--- src/rtl/bufgmux_sel_ctrl_pkg.sv ---
// Shared definitions for the clock-mux select sequencer: state encoding,
// counter width and parameter range check helper.
package bufgmux_ctrl_pkg;

  localparam int unsigned CNT_W = 8;

  typedef enum logic [1:0] {
    IDLE,
    QUIESCE,
    SETTLE
  } state_t;

  function automatic bit in_range_1_255(input int unsigned v);
    return (v >= 1) && (v <= 255);
  endfunction

endpackage

--- src/rtl/bufgmux_sel_ctrl_if.sv ---
// Request/quiesce handshake bundle between the select sequencer, its
// requester and the downstream logic it holds off.
interface bufgmux_sel_ctrl_if;

  logic REQ;
  logic REQ_SEL;
  logic HOLD_ACK;
  logic S;
  logic HOLD;
  logic BUSY;
  logic DONE;
  logic ERR;

  modport master (
    output REQ, REQ_SEL, HOLD_ACK,
    input  S, HOLD, BUSY, DONE, ERR
  );

  modport slave (
    input  REQ, REQ_SEL, HOLD_ACK,
    output S, HOLD, BUSY, DONE, ERR
  );

endinterface

--- src/rtl/bufgmux_sel_ctrl_seq_cnt.sv ---
// Synchronous-clear, enabled up-counter with a terminal-match flag against
// a programmable limit; shared by the timed states of the sequencer.
module bufgmux_seq_cnt
  import bufgmux_ctrl_pkg::*;
(
  input  logic             i_clk,
  input  logic             i_rst_n,
  input  logic             i_clr,
  input  logic             i_en,
  input  logic [CNT_W-1:0] i_limit,
  output logic             o_match
);

  logic [CNT_W-1:0] r_cnt;

  always_ff @(posedge i_clk) begin
    if (!i_rst_n || i_clr) begin
      r_cnt <= '0;
    end else if (i_en) begin
      r_cnt <= r_cnt + 1'b1;
    end
  end

  assign o_match = (r_cnt == i_limit);

endmodule

--- src/rtl/bufgmux_sel_ctrl.sv ---
// Select-line sequencer for a global clock mux: quiesce downstream, switch S,
// hold for a settle window, then release and pulse DONE.
module bufgmux_sel_ctrl
  import bufgmux_ctrl_pkg::*;
#(
  parameter bit          INIT_SEL      = 1'b0,
  parameter int unsigned SETTLE_CYCLES = 8,
  parameter int unsigned ACK_TIMEOUT   = 255
) (
  input  logic               CLK,
  input  logic               RST_N,
  bufgmux_sel_ctrl_if.slave  bus
);

  if (!in_range_1_255(SETTLE_CYCLES)) begin : g_bad_settle
    $error("SETTLE_CYCLES must be within 1..255");
  end
  if (!in_range_1_255(ACK_TIMEOUT)) begin : g_bad_timeout
    $error("ACK_TIMEOUT must be within 1..255");
  end

  localparam logic [CNT_W-1:0] SETTLE_LIM = CNT_W'(SETTLE_CYCLES - 1);
  localparam logic [CNT_W-1:0] ACK_LIM    = CNT_W'(ACK_TIMEOUT - 1);

  state_t r_state, w_state_nxt;
  logic   r_s, r_hold, r_busy, r_done, r_err, r_tgt;
  logic   w_s_nxt, w_hold_nxt, w_busy_nxt, w_done_nxt, w_err_nxt, w_tgt_nxt;
  logic   w_cnt_clr, w_cnt_en, w_cnt_match;
  logic [CNT_W-1:0] w_limit;

  assign w_limit = (r_state == SETTLE) ? SETTLE_LIM : ACK_LIM;

  bufgmux_seq_cnt u_cnt (
    .i_clk   (CLK),
    .i_rst_n (RST_N),
    .i_clr   (w_cnt_clr),
    .i_en    (w_cnt_en),
    .i_limit (w_limit),
    .o_match (w_cnt_match)
  );

  always_ff @(posedge CLK) begin
    if (!RST_N) begin
      r_state <= IDLE;
      r_s     <= INIT_SEL;
      r_hold  <= 1'b0;
      r_busy  <= 1'b0;
      r_done  <= 1'b0;
      r_err   <= 1'b0;
      r_tgt   <= INIT_SEL;
    end else begin
      r_state <= w_state_nxt;
      r_s     <= w_s_nxt;
      r_hold  <= w_hold_nxt;
      r_busy  <= w_busy_nxt;
      r_done  <= w_done_nxt;
      r_err   <= w_err_nxt;
      r_tgt   <= w_tgt_nxt;
    end
  end

  always_comb begin
    w_state_nxt = r_state;
    w_s_nxt     = r_s;
    w_hold_nxt  = r_hold;
    w_busy_nxt  = r_busy;
    w_done_nxt  = 1'b0;
    w_err_nxt   = r_err;
    w_tgt_nxt   = r_tgt;
    w_cnt_clr   = 1'b0;
    w_cnt_en    = 1'b0;

    unique case (r_state)
      IDLE: begin
        w_cnt_clr = 1'b1;
        if (bus.REQ) begin
          w_err_nxt = 1'b0;
          if (bus.REQ_SEL != r_s) begin
            w_state_nxt = QUIESCE;
            w_hold_nxt  = 1'b1;
            w_busy_nxt  = 1'b1;
            w_tgt_nxt   = bus.REQ_SEL;
          end else begin
            w_done_nxt  = 1'b1;
          end
        end
      end
      QUIESCE: begin
        // ack is checked before the timeout so a late ack still wins
        if (bus.HOLD_ACK) begin
          w_state_nxt = SETTLE;
          w_s_nxt     = r_tgt;
          w_cnt_clr   = 1'b1;
        end else if (w_cnt_match) begin
          w_state_nxt = IDLE;
          w_hold_nxt  = 1'b0;
          w_busy_nxt  = 1'b0;
          w_done_nxt  = 1'b1;
          w_err_nxt   = 1'b1;
          w_cnt_clr   = 1'b1;
        end else begin
          w_cnt_en    = 1'b1;
        end
      end
      SETTLE: begin
        if (w_cnt_match) begin
          w_state_nxt = IDLE;
          w_hold_nxt  = 1'b0;
          w_busy_nxt  = 1'b0;
          w_done_nxt  = 1'b1;
          w_cnt_clr   = 1'b1;
        end else begin
          w_cnt_en    = 1'b1;
        end
      end
      default: begin
        w_state_nxt = IDLE;
        w_cnt_clr   = 1'b1;
      end
    endcase
  end

  assign bus.S    = r_s;
  assign bus.HOLD = r_hold;
  assign bus.BUSY = r_busy;
  assign bus.DONE = r_done;
  assign bus.ERR  = r_err;

endmodule

--- src/flat_wrapper.sv ---
// flat-port wrapper written by rule: the top's interface ports become plain ports
module bufgmux_sel_ctrl_flat import bufgmux_ctrl_pkg::*;
#(
  parameter bit          INIT_SEL      = 1'b0,
  parameter int unsigned SETTLE_CYCLES = 8,
  parameter int unsigned ACK_TIMEOUT   = 255
)
  (CLK, RST_N, bus_REQ, bus_REQ_SEL, bus_HOLD_ACK, bus_S, bus_HOLD, bus_BUSY, bus_DONE, bus_ERR);
  bufgmux_sel_ctrl_if bus_i ();
  input  logic CLK;
  input  logic RST_N;
  input wire logic [$bits(bus_i.REQ)-1:0] bus_REQ;
  input wire logic [$bits(bus_i.REQ_SEL)-1:0] bus_REQ_SEL;
  input wire logic [$bits(bus_i.HOLD_ACK)-1:0] bus_HOLD_ACK;
  output wire logic [$bits(bus_i.S)-1:0] bus_S;
  output wire logic [$bits(bus_i.HOLD)-1:0] bus_HOLD;
  output wire logic [$bits(bus_i.BUSY)-1:0] bus_BUSY;
  output wire logic [$bits(bus_i.DONE)-1:0] bus_DONE;
  output wire logic [$bits(bus_i.ERR)-1:0] bus_ERR;
  assign bus_i.REQ = bus_REQ;
  assign bus_i.REQ_SEL = bus_REQ_SEL;
  assign bus_i.HOLD_ACK = bus_HOLD_ACK;
  assign bus_S = bus_i.S;
  assign bus_HOLD = bus_i.HOLD;
  assign bus_BUSY = bus_i.BUSY;
  assign bus_DONE = bus_i.DONE;
  assign bus_ERR = bus_i.ERR;
  bufgmux_sel_ctrl #(.INIT_SEL(INIT_SEL), .SETTLE_CYCLES(SETTLE_CYCLES), .ACK_TIMEOUT(ACK_TIMEOUT)) u_core (.CLK(CLK), .RST_N(RST_N), .bus(bus_i));
endmodule
--- config.mk ---
export PLATFORM = ihp-sg13g2
export DESIGN_NAME = bufgmux_sel_ctrl_flat
export DESIGN_NICKNAME = d
export VERILOG_FILES = /design/src/rtl/bufgmux_sel_ctrl_pkg.sv /design/src/rtl/bufgmux_sel_ctrl_if.sv /design/src/rtl/bufgmux_sel_ctrl_seq_cnt.sv /design/src/rtl/bufgmux_sel_ctrl.sv /design/src/flat_wrapper.sv
export SDC_FILE = /design/constraint.sdc
export NUM_CORES = 1
export LEC_CHECK = 0
export BUFFER_PORTS_ARGS = -buffer_cell sg13g2_buf_2
export CORE_AREA = 24 24 87 90
export CTS_CLUSTER_SIZE = 5
export DETAILED_ROUTE_END_ITERATION = 6
export DIE_AREA = 0 0 111 114
export HOLD_SLACK_MARGIN = 0.02
export PLACE_DENSITY = 0.62
export SYNTH_ARGS = -nofsm -noshare
export SYNTH_HDL_FRONTEND = slang
export SYNTH_SLANG_ARGS = --single-unit
--- constraint.sdc ---
create_clock -name CLK -period 1.19 [get_ports CLK]
set_clock_uncertainty 0.15 [all_clocks]
set_input_delay 0.1785 -clock CLK [delete_from_list [all_inputs] [get_ports CLK]]
set_output_delay 0.1785 -clock CLK [all_outputs]
set_load 0.02 [all_outputs]
-- Word level (Yosys, flattened, before mapping)
Index checks and enable logic that the tools add are counted.
- flip-flop bits (word level): 16
- output and inout port bits: 5
- add/sub/neg operators: 1
- equality and inequality tests: 8
- mux-type cells: 28
- reductions and logical operators: 10
- operators with widths (cell ; count):
    1-bit 2-to-1 mux ; 16
    1-bit one-hot mux with 3 select lines ; 3
    8-bit by 1-bit adder with 8-bit output, second input constant ; 1
    8-bit == test ; 1
    2-bit 2-to-1 mux ; 4
    8-bit 2-to-1 mux ; 1
    4-bit AND reduction ; 2
    2-bit != test, second input constant ; 3
    1-bit one-hot mux with 2 select lines ; 3
    2-bit one-hot mux with 3 select lines ; 1
    2-bit AND reduction ; 2
    3-bit AND reduction ; 1
    3-bit nonzero test ; 1
    2-bit by 1-bit == test with 1-bit output, second input constant ; 1
    2-bit == test, second input constant ; 1
    2-bit logical NOT ; 1
    2-bit by 1-bit != test with 1-bit output, second input constant ; 1
    2-bit nonzero test ; 1
    1-bit logical NOT ; 1
    1-bit logical OR ; 1
    1-bit != test ; 1

-- Longest topological paths before layout
Gate-level depths: netlist (run 1).
- depth in word-level cells: 7
- mapped depth: 6

-- Cells and area by module
From an unflattened synthesis (run 1), not the netlist that was laid out.
- cell total of the unflattened synthesis: 92
- area, all modules: 1527.7 um^2
- by module, submodules not included (module ; times used ; cells an instance ; area each (um^2)):
    bufgmux_seq_cnt ; 1 ; 50 ; 865.5
    bufgmux_sel_ctrl ; 1 ; 42 ; 662.3

-- Worst setup path after synthesis (run 1)
OpenSTA, ideal clock, no wires.
- path type: register to register
- start: register u_core.r_state[1]
- end: register u_core.u_cnt.r_cnt[5]
- arrival: 0.876 ns
- setup slack: 0.045 ns
- cell stages (with the launch flop): 7
- buffers on the path: 1
- clock period less this slack: 1.145 ns
- cells stage by stage: dfrbpq_1 > nor2b_2 > nand4_1 > a21oi_2 > or2_1 > buf_8 > nor2_1
- cells in the longest elaborated chain, start to end: 7
- elaborated cells on any way between the ends: 11
- classes of those cells: eq/ne: 3; mux: 7; reduce/logical: 1
- RTL lines (item ; RTL line ; RTL):
    start, declared ; bufgmux_sel_ctrl.sv:25 ; state_t r_state, w_state_nxt;
    start signal, assigned ; bufgmux_sel_ctrl.sv:52 ; r_state <= w_state_nxt;
    2-bit == test ; bufgmux_sel_ctrl.sv:31, bufgmux_sel_ctrl.sv:73 ;
    8-bit 2-to-1 mux ; bufgmux_sel_ctrl.sv:31 ; assign w_limit = (r_state == SETTLE) ? SETTLE_LIM : ACK_LIM;
    8-bit == test ; bufgmux_sel_ctrl_seq_cnt.sv:24 ; assign o_match = (r_cnt == i_limit);
    1-bit 2-to-1 mux ; bufgmux_sel_ctrl.sv:94, bufgmux_sel_ctrl.sv:106 ;
    1-bit 2-to-1 mux ; bufgmux_sel_ctrl.sv:90 ; if (bus.HOLD_ACK) begin
    1-bit one-hot mux with 2 select lines ; bufgmux_sel_ctrl.sv:73 ; unique case (r_state)
    1-bit logical OR ; bufgmux_sel_ctrl_seq_cnt.sv:17 ; if (!i_rst_n || i_clr) begin
    end signal, assigned ; bufgmux_sel_ctrl_seq_cnt.sv:20 ; r_cnt <= r_cnt + 1'b1;
    end, declared ; bufgmux_sel_ctrl_seq_cnt.sv:14 ; logic [CNT_W-1:0] r_cnt;
Several ways; a longest one is shown, not always the timed one.
A chain may end at the register's enable or synchronous reset.

-- Final worst setup path (run 1)
- start: register u_core.u_cnt.r_cnt[0]
- end: register u_core.r_state[0]
- cells in the longest elaborated chain, start to end: 4
- RTL lines (item ; RTL line):
    8-bit == test * ; bufgmux_sel_ctrl_seq_cnt.sv:24
    2-bit 2-to-1 mux * ; --
    2-bit 2-to-1 mux ; --
    2-bit one-hot mux with 3 select lines * ; --
Mark *: on every way between the ends. The rest lies on a longest branch, timed or not.

==> reports/qor.yml, run 1 <==
drv_cap: 0
timing.rr.end: "u_core.r_state[0]$_SDFFE_PN0P_"
num-fill-cells: 241
avgSynthCellArea_sq_um: 16.7
n_tap_cell: 0
synth_area_leaders: "dfrbpq_1 (51%), nor2_1 (6.6%), xor2_1 (6.1%)"
timing.slew.headroom_pct: 93.8
cts_tree: "done"
layout_commonest_cell: "buf_2"
yosysWarnings: 1
dieHeight_um: 114
fp.dieW_um: 111
path_buf_inv: 1
core_area_sq_mm: 0.00380
numPortBuffers: 9
cp_common_cell: "nand2b_1"
insertedDiodeCount: 0
worstPathArrival_ps: 1070
grt_usage_pct: 2.93
start_util_pct: 37.7
cp-end-kind: "flip-flop"
overflow: 0
place_area_sq_mm: 0.00165
layout-drive-gt1-share_pct: 25.8
place_inst: 116
r2r-start: "u_core.u_cnt.r_cnt[0]$_SDFFE_PP0P_"
post-route-min-period_ps: 1150
ctsHtreeMaxLevel: 2
hpwl_um: 1840
clkLatencyLatePin_ps: 190
num-nets-final: 130
netlist_area_sq_mm: 0.00143
p_sw_uw: 160
setup_violations: 0
antenna_left: 0
yosys.area.top_type: "dfrbpq_1"
drv_slew: 0
p_leak_nw: 132
clkPwrFrac_pct: 20.8
pwr-share-comb_pct: 6.6
status: "finished clean"
syn_to_final_growth_pct: 21.9
p_total_uw: 968
rr_worst_depth: 6
hold_path_depth: 3
critical_path_depth: 6
antenna_found_initial: 0
p_int_uw: 808
drv_fanout: 0
drt_iter0_drc: 62
drc: 0
vias: 636
final_area_sq_mm: 0.00175
crit_chain: "nand2b_1, or4_2, a21oi_2, buf_2, nand2b_1, a21oi_1"
holdPathEnd: "u_core.bus.ERR$_SDFFE_PN0P_"
power.density_mw_per_mm2: 554
rows: 16
synth_seq_cells: 15
crit_path_top_delay_cell: "or4_2"
worstHoldStart: "RST_N"
required_ps: 1110
p_seq_share_pct: 72.6
worst_pin_slew_ps: 154
hold_class: "input pin to flip-flop"
stdcell_count: 124
synth-seq-area-share_pct: 51.3
synth_top_area_share_pct: 51.3
crit_family: "simple AND/OR/NAND/NOR gates"
crit_type: "flip-flop to flip-flop"
hold_viol_final: 0
multiInputGateArea_sq_um: 660
cp-start-kind: "flip-flop"
cts.path.max_buffers: 2
ir_drop_uv: 3720
r2r_slack_ps: 40
grt_max_degree: 9
period_share_pct: 97.0
io_pins: 10
postCtsHoldBufs: 0
cts.sinks: 15
wl_um: 2410
dr.pass1.iters: 2
seq_area_sq_um: 746
root_buffer: "buf_2"
synth_cell_types: 26
slowest_delay_ps: 250
final_cell_mix: "buf_2 (16), tiehi (15), nor2_1 (13)"
gp_congestion: 0.487
clkSlewWorstSetupHoldPaths_ps: 50
max_freq_mhz: 867
wire_per_inst_um: 19.5
p_sw_share_pct: 16.6
netlist_instances: 86
cts_made_buffers: 5
grt_first_pass_wirelength_um: 3800
crit_path_max_fanout: 4
routed_via_density: 5.13
die_area_sq_mm: 0.0127
grt_pass1_vias: 638
metal layers:
layer	global-route usage, %	vias up	wire length [um]
Metal3	4.38	2	951
Metal1	-	361	-
Metal2	7.79	273	1450
Metal5	0	-	0
Metal4	0	0	7
flip-flops by register name (all words and copies together), names as in the netlist:
signal,flops
u_core.bus.DONE,1
u_core.r_tgt,1
u_core.bus.S,1
u_core.u_cnt.r_cnt,8
u_core.bus.ERR,1
u_core.r_state,2
u_core.bus.BUSY,1
final cells by class:
| type | count | area share, % |
|---|---|---|
| Tie cell | 15 | 6.23 |
| Clock inverter | 1 | 0.312 |
| Clock buffer | 5 | 2.60 |
| Sequential cell | 15 | 42.7 |
| Timing Repair Buffer | 20 | 9.45 |
| Inverter | 3 | 0.935 |
| Multi-Input combinational cell | 65 | 37.8 |
through the flow:
stage	TNS (ps)	util (%)	worst slack, ps	hold WS [ps]
6_report	0	45.9	36.1	37.3
5_1_grt	-17.3	45.9	-8.95	30.5
4_1_cts	0	44.8	3.41	32.1
3_5_place_dp	0	43.4	14.0	137
3_3_place_gp	0	43.4	39.6	136
2_1_floorplan	0	-	45.3	111
cell usage after synthesis:
cell type,count
nor2_1,13
xor2_1,6
inv_1,3
buf_1,1
nor2b_1,1
nand4_1,2
a221oi_1,2
or4_2,1
or2_2,1
a21oi_2,1
tiehi,1
nand2b_1,4
buf_8,1
a21oi_1,5
nor2_2,2
nor3_1,1
a22oi_1,1
xnor2_1,2
nand3_1,3
nand2_1,8
nand3b_1,2
or3_1,1
dfrbpq_1,15
nor2b_2,1
o21ai_1,5
or2_1,3
worst register-to-register path, stage by stage, from the launching register on:
cell	delay, ps
dfrbpq_2	200
nand2b_1	100
or4_2	250
a21oi_2	100
buf_2	100
nand2b_1	70
a21oi_1	70
power groups by stage:
stage | clock network, mW | registers [mW] | logic [mW]
after floorplan | 0 | 0.715 | 0.0385
after global placement | 0 | 0.711 | 0.0616
after detailed placement | 0 | 0.711 | 0.0626
after CTS | 0.208 | 0.701 | 0.0628
after global routing | 0.232 | 0.703 | 0.0723
final | 0.201 | 0.703 | 0.0641
cell families (layout without fill, tap and decap cells):
group / count (synthesis) / count (layout) / synth area share, %
AND/OR/NAND/NOR: 43 / 43 / 26.7
XOR/XNOR: 8 / 8 / 8.10
AO/OA/AOI/OAI: 14 / 14 / 10.1
buffers and inverters: 5 / 29 / 3.29
flip-flops: 15 / 15 / 51.3
other: 1 / 15 / 0.506
worst max path at each step:
stage / startpoint / endpoint / slack, ps
2_1_floorplan: u_core.r_state[1]$_SDFFE_PN0P_ / u_core.u_cnt.r_cnt[5]$_SDFFE_PP0P_ / 50
3_3_place_gp: u_core.u_cnt.r_cnt[5]$_SDFFE_PP0P_ / u_core.u_cnt.r_cnt[3]$_SDFFE_PP0P_ / 40
3_5_place_dp: u_core.u_cnt.r_cnt[4]$_SDFFE_PP0P_ / u_core.u_cnt.r_cnt[3]$_SDFFE_PP0P_ / 10
4_1_cts: u_core.u_cnt.r_cnt[4]$_SDFFE_PP0P_ / u_core.u_cnt.r_cnt[3]$_SDFFE_PP0P_ / 3
5_1_grt: u_core.u_cnt.r_cnt[0]$_SDFFE_PP0P_ / u_core.bus.ERR$_SDFFE_PN0P_ / -9
6_report: u_core.u_cnt.r_cnt[0]$_SDFFE_PP0P_ / u_core.r_state[0]$_SDFFE_PN0P_ / 40
timing repair:
| action | in CTS | in global routing |
|---|---|---|
| endpoints found under the setup margin | 0 | 12 |
| gates resized for setup | 0 | 12 |
| setup buffers | 0 | 2 |
(Power assumes the default switching activity.)
==> inputs of run 2 (changes only) <==
Settings changed: PLACE_DENSITY 0.62 to 0.6.
Clock period 1.19 ns to 1.1 ns, I/O delays scaled along.
==> run 2 against run 1 <==
The run now ends with setup timing unresolved. Routed wire length increased by 3.9%. Cell count increased by 14%. Fmax increased by 2.6%. Sequential power increased by 8.3%. First-iteration DRC count decreased by 13%. Non-clock buffer count increased by 15. Die area unchanged. Clock-buffer cell count increased by 2. Via count increased by 8.6%. Combinational power increased by 26%.
==> reports/qor.yml, run 2 (synthesis results as in run 1) <==
status: "finished with violations"
violations: "setup timing"
insertedDiodeCount: 0  # unchanged
routed-wl-metal3_um: 984  # +3.5%
ctsHtreeMaxLevel: 2  # unchanged
hpwl_um: 1910  # +3.6%
io_pins: 10  # unchanged
cts_tree: "done"
num-fill-cells: 231  # -4.1%
drv_fanout: 0  # unchanged
drv_slew: 0  # unchanged
dieHeight_um: 114  # unchanged
worstHoldStart: "bus_REQ_SEL"
largest_reg_flops: 8  # unchanged
clkPwrFrac_pct: 22.4  # +1.6 points
gp_congestion: 0.488  # +0.23%
drt_iter0_drc: 54  # -13%
setup_violations: 9  # +9
startpoint: "u_core.u_cnt.r_cnt[0]$_SDFFE_PP0P_"
final_cell_mix: "buf_1 (23), buf_2 (16), tiehi (15)"
overflow: 0  # unchanged
place_inst: 131  # +13%
reg_top3: "u_core.u_cnt.r_cnt x8, u_core.r_state x2"
timing.slew.headroom_pct: 93.2  # -0.62 points
required_ps: 1020  # -90 ps
grt_max_degree: 9  # unchanged
post-route-min-period_ps: 1120  # -29.0 ps
hold_class: "input pin to flip-flop"
p_sw_share_pct: 16.8  # +0.19 points
p_seq_share_pct: 70.1  # -2.5 points
wl_um: 2510  # +3.9%
crit_type: "flip-flop to flip-flop"
dr.pass1.iters: 4  # +2
ir_drop_uv: 3260  # -12%
clkLatencyLatePin_ps: 190  # about the same
period_share_pct: 102  # +5.3 points
cp-end-kind: "flip-flop"
grt_first_pass_wirelength_um: 4050  # +6.6%
wire_per_inst_um: 17.8  # -8.6%
p_sw_uw: 182  # +13%
wl_metal2_um: 1470  # +0.83%
numPortBuffers: 9  # unchanged
pwr-share-comb_pct: 7.5  # +0.9 points
r2r-start: "u_core.u_cnt.r_cnt[0]$_SDFFE_PP0P_"
antenna_left: 0  # unchanged
routed_via_density: 4.90  # -4.5%
crit_path_max_fanout: 8  # +4
drv_cap: 0  # unchanged
hold_viol_final: 0  # unchanged
final_area_sq_mm: 0.00194  # +11%
cts.sinks: 15  # unchanged
rows: 16  # unchanged
drc: 0  # unchanged
cts_made_buffers: 5  # unchanged
fin_tns_setup_ps: -97.9  # -97.9 ps
cts.path.max_buffers: 2  # unchanged
clkSlewWorstSetupHoldPaths_ps: 50  # about the same
largest_register: "u_core.u_cnt.r_cnt"
core_area_sq_mm: 0.00380  # unchanged
vias: 691  # +8.6%
p_leak_nw: 123  # -6.9%
cp-start-kind: "flip-flop"
fp.dieW_um: 111  # unchanged
power.density_mw_per_mm2: 559  # +0.96%
fin_util_pct: 51.0  # +5.1 points
die_area_sq_mm: 0.0127  # unchanged
grt_usage_pct: 3.07  # +0.15 points
layout-drive-gt1-share_pct: 31.2  # +5.4 points
place_area_sq_mm: 0.00177  # +7.0%
p_int_uw: 903  # +12%
start_util_pct: 37.7  # unchanged
worstPathArrival_ps: 1050  # -20 ps
max_freq_mhz: 889  # +2.6%
grt_pass1_vias: 706  # +11%
antenna_found_initial: 0  # unchanged
stdcell_count: 141  # +14%
syn_to_final_growth_pct: 35.3
layout_commonest_cell: "buf_1"
worst_pin_slew_ps: 170  # +15.6 ps
root_buffer: "buf_2"
dr_wl_metal4_um: 55  # +690%
num-nets-final: 145  # +12%
n_tap_cell: 0  # unchanged
setup_ws_ps: -24.9  # -61.0 ps
rsz0062_at_grt: "yes"
==> run 2: cell count changes in the layout (fill, tap and decap cells not counted), moves of 2 or more <==
| cell | previous run | this run |
|---|---|---|
| buf_1 | 9 | 23 |
| dfrbpq_2 | 6 | 8 |
| nor2_1 | 13 | 5 |
| dlygate4sd3_1 | 0 | 2 |
| dfrbpq_1 | 9 | 7 |
| nor2_2 | 2 | 10 |
==> run 2: power groups by stage <==
stage / Clock, mW / Combinational [mW] / Sequential, mW
floorplan: 0 / 0.0418 / 0.774
detailed placement: 0 / 0.0708 / 0.770
global placement: 0 / 0.0699 / 0.770
finish: 0.243 / 0.0810 / 0.761
CTS: 0.250 / 0.0758 / 0.760
global route: 0.286 / 0.0893 / 0.760
==> run 2: per-layer routing <==
metal / GRT usage, % / up-vias / part of all wire [%]
Metal1: - / 394 / -
Metal3: 4.77 / 8 / 39
Metal2: 7.94 / 289 / 58
Metal5: 0 / - / 0
Metal4: 0 / 0 / 2.2
==> run 2: final timing paths <==
path                                         to  slack, ps  depth (start not counted)
max reg2reg  u_core.u_cnt.r_cnt[4]$_SDFFE_PP0P_        -20                          5
min reg2reg         u_core.bus.ERR$_SDFFE_PN0P_        150                          2
max          u_core.u_cnt.r_cnt[4]$_SDFFE_PP0P_        -20                          5
min                   u_core.r_tgt$_SDFFE_PN0P_         50                          3
==> run 2: final cells by class <==
| type | count | area [sq um] | share of cell area, % |
|---|---|---|---|
| Clock buffer | 7 | 59.9 | 3.09 |
| Clock inverter | 1 | 5.44 | 0.281 |
| Inverter | 3 | 16.3 | 0.842 |
| Multi-Input combinational cell | 65 | 691 | 35.6 |
| Sequential cell | 15 | 749 | 38.6 |
| Tie cell | 15 | 109 | 5.61 |
| Timing Repair Buffer | 35 | 308 | 15.9 |
==> run 2: worst max-delay path: stages, from the launching register on <==
cell and delay [ps]:
dfrbpq_2 200, nand2b_1 90, or4_2 240, a21oi_2 90
or2_2 180, nor2_1 70
==> run 2: per-stage QoR <==
| stage | hold WS [ps] | power (mW) | worst slack, ps |
|---|---|---|---|
| 2_1_floorplan | 97.0 | 0.816 | 11.2 |
| 3_3_place_gp | 132 | 0.840 | -62.7 |
| 3_5_place_dp | 139 | 0.841 | -73.4 |
| 4_1_cts | 40.6 | 1.09 | -15.7 |
| 5_1_grt | 34.4 | 1.14 | -77.1 |
| 6_report | 50.4 | 1.09 | -24.9 |
==> run 2: repair_timing <==
item                                    4_1_cts  5_1_grt
hold buffers                                  2        0
endpoints found under the hold margin         2        0
pin swaps                                     5       15
setup buffers                                 0        0
endpoints found under the setup margin       12       14
gates resized for setup                       9       13
==> inputs of run 3 (changes only) <==
Settings changed: ABC_AREA set to 1, PLACE_DENSITY 0.6 to 0.65.
==> run 3 against run 2 <==
Cell count is 12% higher. Critical path type unchanged. Hold slack worse by 21 ps. Clock power is 9.5% lower. First-iteration DRC count is 3.7% higher. Utilization is 2.2 points higher. Sequential share of layout area is 1.8 points lower. Combinational power is 150% higher. Routed wire length is 7.8% higher. Clock-buffer cell count is 2 lower. Global-route usage is 0.14 points higher. Non-clock buffer count is 4 lower. The flow still finishes with violations (setup timing).
==> reports/qor.yml, run 3 <==
power.density_mw_per_mm2: 599  # +7.0%
worstPathArrival_ps: 1080  # +30 ps
antenna_found_initial: 0  # unchanged
period_share_pct: 106  # +3.3 points
reg_top3: "u_core.u_cnt.r_cnt x8, u_core.r_state x2"
die_area_sq_mm: 0.0127  # unchanged
cts.sinks: 15  # unchanged
rr_worst_depth: 9  # +4
layout_commonest_cell: "buf_1"
synth_area_leaders: "dfrbpq_1 (46%), nor2_1 (8.2%), nor3_2 (7.2%)"
timing.rr.end: "u_core.u_cnt.r_cnt[7]$_SDFFE_PP0P_"
wire_per_inst_um: 17.1  # -3.8%
cts_tree: "done"
numPortBuffers: 9  # unchanged
grt_max_degree: 9  # unchanged
stdcell_count: 158  # +12%
vias: 766  # +11%
grt_first_pass_wirelength_um: 4230  # +4.4%
hold_class: "input pin to flip-flop"
setup.worst_path.end: "u_core.u_cnt.r_cnt[7]$_SDFFE_PP0P_"
avgSynthCellArea_sq_um: 14.6  # -13%
n_tap_cell: 0  # unchanged
antenna_left: 0  # unchanged
synth_seq_cells: 15  # unchanged
hpwl_um: 1980  # +4.0%
multiInputGateArea_sq_um: 713  # +3.1%
max_freq_mhz: 861  # -3.2%
drc: 0  # unchanged
largest_reg_flops: 8  # unchanged
yosysWarnings: 1  # unchanged
synth_top_area_share_pct: 46.2  # -5.0 points
synth-seq-area-share_pct: 46.2  # -5.0 points
gp_congestion: 0.495  # +1.4%
drt_iter0_drc: 56  # +3.7%
synthFlopType: "dfrbpq_1"
num-nets-final: 164  # +13%
layout-drive-gt1-share_pct: 41.1  # +9.9 points
rsz0062_at_grt: "yes"
clkLatencyLatePin_ps: 190  # about the same
status: "finished with violations"
setup_ws_ps: -61.6  # -36.7 ps
routed_via_density: 4.85  # -1.1%
p_leak_nw: 117  # -4.5%
r2r_slack_ps: -60  # -40 ps
io_pins: 10  # unchanged
r2r-start: "u_core.r_state[1]$_SDFFE_PN0P_"
dieHeight_um: 114  # unchanged
synth_cell_types: 22  # -15%
drv_slew: 0  # unchanged
overflow: 0  # unchanged
p_total_mw: 1.21  # +12%
crit_path_max_fanout: 8  # unchanged
yosys.area.top_type: "dfrbpq_1"
syn_to_final_growth_pct: 27.3
cp-end-kind: "flip-flop"
violations: "setup timing"
grt_usage_pct: 3.21  # +0.14 points
fp.dieW_um: 111  # unchanged
post-route-min-period_ps: 1160  # +36.7 ps
required_ps: 1020  # about the same
drv_cap: 0  # unchanged
worst_pin_slew_ps: 134  # -36.5 ps
cts.path.max_buffers: 2  # unchanged
netlist_instances: 109  # +27%
setup_violations: 9  # unchanged
start_util_pct: 41.8  # +4.1 points
core_area_sq_mm: 0.00380  # unchanged
startpoint: "u_core.r_state[1]$_SDFFE_PN0P_"
synth_common_cells: "nor2_1 (18), dfrbpq_1 (15), nand2_1 (14), inv_1 (12)"
hold_path_depth: 3  # unchanged
insertedDiodeCount: 0  # unchanged
seq_area_sq_um: 746  # -0.48%
clkSlewWorstSetupHoldPaths_ps: 50  # about the same
hold_viol_final: 0  # unchanged
ctsHtreeMaxLevel: 2  # unchanged
synth_most_common_cell: "nor2_1"
rows: 16  # unchanged
place_inst: 142  # +8.4%
num-fill-cells: 241  # +4.3%
timing.slew.headroom_pct: 94.7  # +1.5 points
cp-start-kind: "flip-flop"
ir_drop_uv: 8110  # +150%
dr.pass1.iters: 4  # unchanged
root_buffer: "buf_2"
netlist_area_sq_mm: 0.00159  # +11%
grt_pass1_vias: 723  # +2.4%
drv_fanout: 0  # unchanged
final_cell_mix: "buf_1 (18), buf_2 (17), tiehi (15)"
crit_type: "flip-flop to flip-flop"
cts_made_buffers: 5  # unchanged
postCtsHoldBufs: 0  # -2
largest_register: "u_core.u_cnt.r_cnt"
wl_um: 2700  # +7.8%
## run 3: cell count changes after synthesis, sizes merged, moves of 2 or more
cell,previous run,this run
inv,3,21
nand2,8,21
nor2,15,24
nor3,1,8
xor2,6,1
or2,4,0
nand2b,4,1
a221oi,2,0
nand3b,2,0
nand4,2,0
o21ai,5,3
## run 3: layout make-up
cell class / count / area share, %
sequential: 15 / 36.9
multi-input combinational: 70 / 35.2
timing repair buffer: 31 / 13.0
inverter: 21 / 7.00
tie: 15 / 5.38
clock buffer: 5 / 2.24
clock inverter: 1 / 0.269
## run 3: worst min path at each step
| stage | start | endpoint | slack (ps) |
|---|---|---|---|
| 6_report | RST_N | u_core.bus.S$_SDFFE_PN0P_ | 30 |
| 4_1_cts | RST_N | u_core.bus.S$_SDFFE_PN0P_ | 20 |
| 2_1_floorplan | RST_N | u_core.bus.S$_SDFFE_PN0P_ | 100 |
| 3_5_place_dp | u_core.bus.ERR$_SDFFE_PN0P_ | u_core.bus.ERR$_SDFFE_PN0P_ | 130 |
| 5_1_grt | RST_N | u_core.r_state[0]$_SDFFE_PN0P_ | 20 |
| 3_3_place_gp | u_core.bus.ERR$_SDFFE_PN0P_ | u_core.bus.ERR$_SDFFE_PN0P_ | 130 |
## run 3: per-layer routing
metal   GRT usage, %  vias up  routed length (um)
Metal5             0        -                   0
Metal4        0.0386        0                  58
Metal3          4.63       14                1090
Metal2          8.75      328                1550
Metal1             -      424                   -
## run 3: logic make-up after synthesis
kind of cell	share of synthesized area (%)
AND/OR/NAND/NOR	34.7
buffers and inverters	10.3
flip-flops	46.2
AO/OA/AOI/OAI	6.50
XOR/XNOR	1.83
other	0.457
## run 3: where the power goes
group	switching (mW)	internal (mW)
clock	0.127	0.0925
sequential	0.0162	0.776
combinational	0.112	0.0877
total	0.255	0.957
## run 3: per-stage QoR
step           worst slack, ps  hold slack [ps]  util, %  TNS [ps]  instance area [sq um]
5_1_grt                   -150             20.7     53.2     -1160                   2020
2_1_floorplan             48.4              102        -         0                   1690
4_1_cts                  -31.2             21.9     50.7     -75.9                   1930
3_5_place_dp             -49.6              134     48.8      -250                   1850
3_3_place_gp              2.47              128     48.8         0                   1850
6_report                 -61.6             29.1     53.2      -277                   2020
## run 3: timing repair
item	in CTS	in global routing
cloned	0	0
setup buffers	1	9
gates resized for setup	7	10
setup endpoints to repair	10	13
pin swaps	1	10
endpoints found under the hold margin	0	0
## run 3: critical path, stage by stage (launching register included)
cell and delay [ps]:
dfrbpq_2 220, inv_4 30, nor2_2 70, buf_2 90
nor2_1 40, inv_2 40, nand3_1 140, buf_8 130
buf_1 80, nor2_2 50
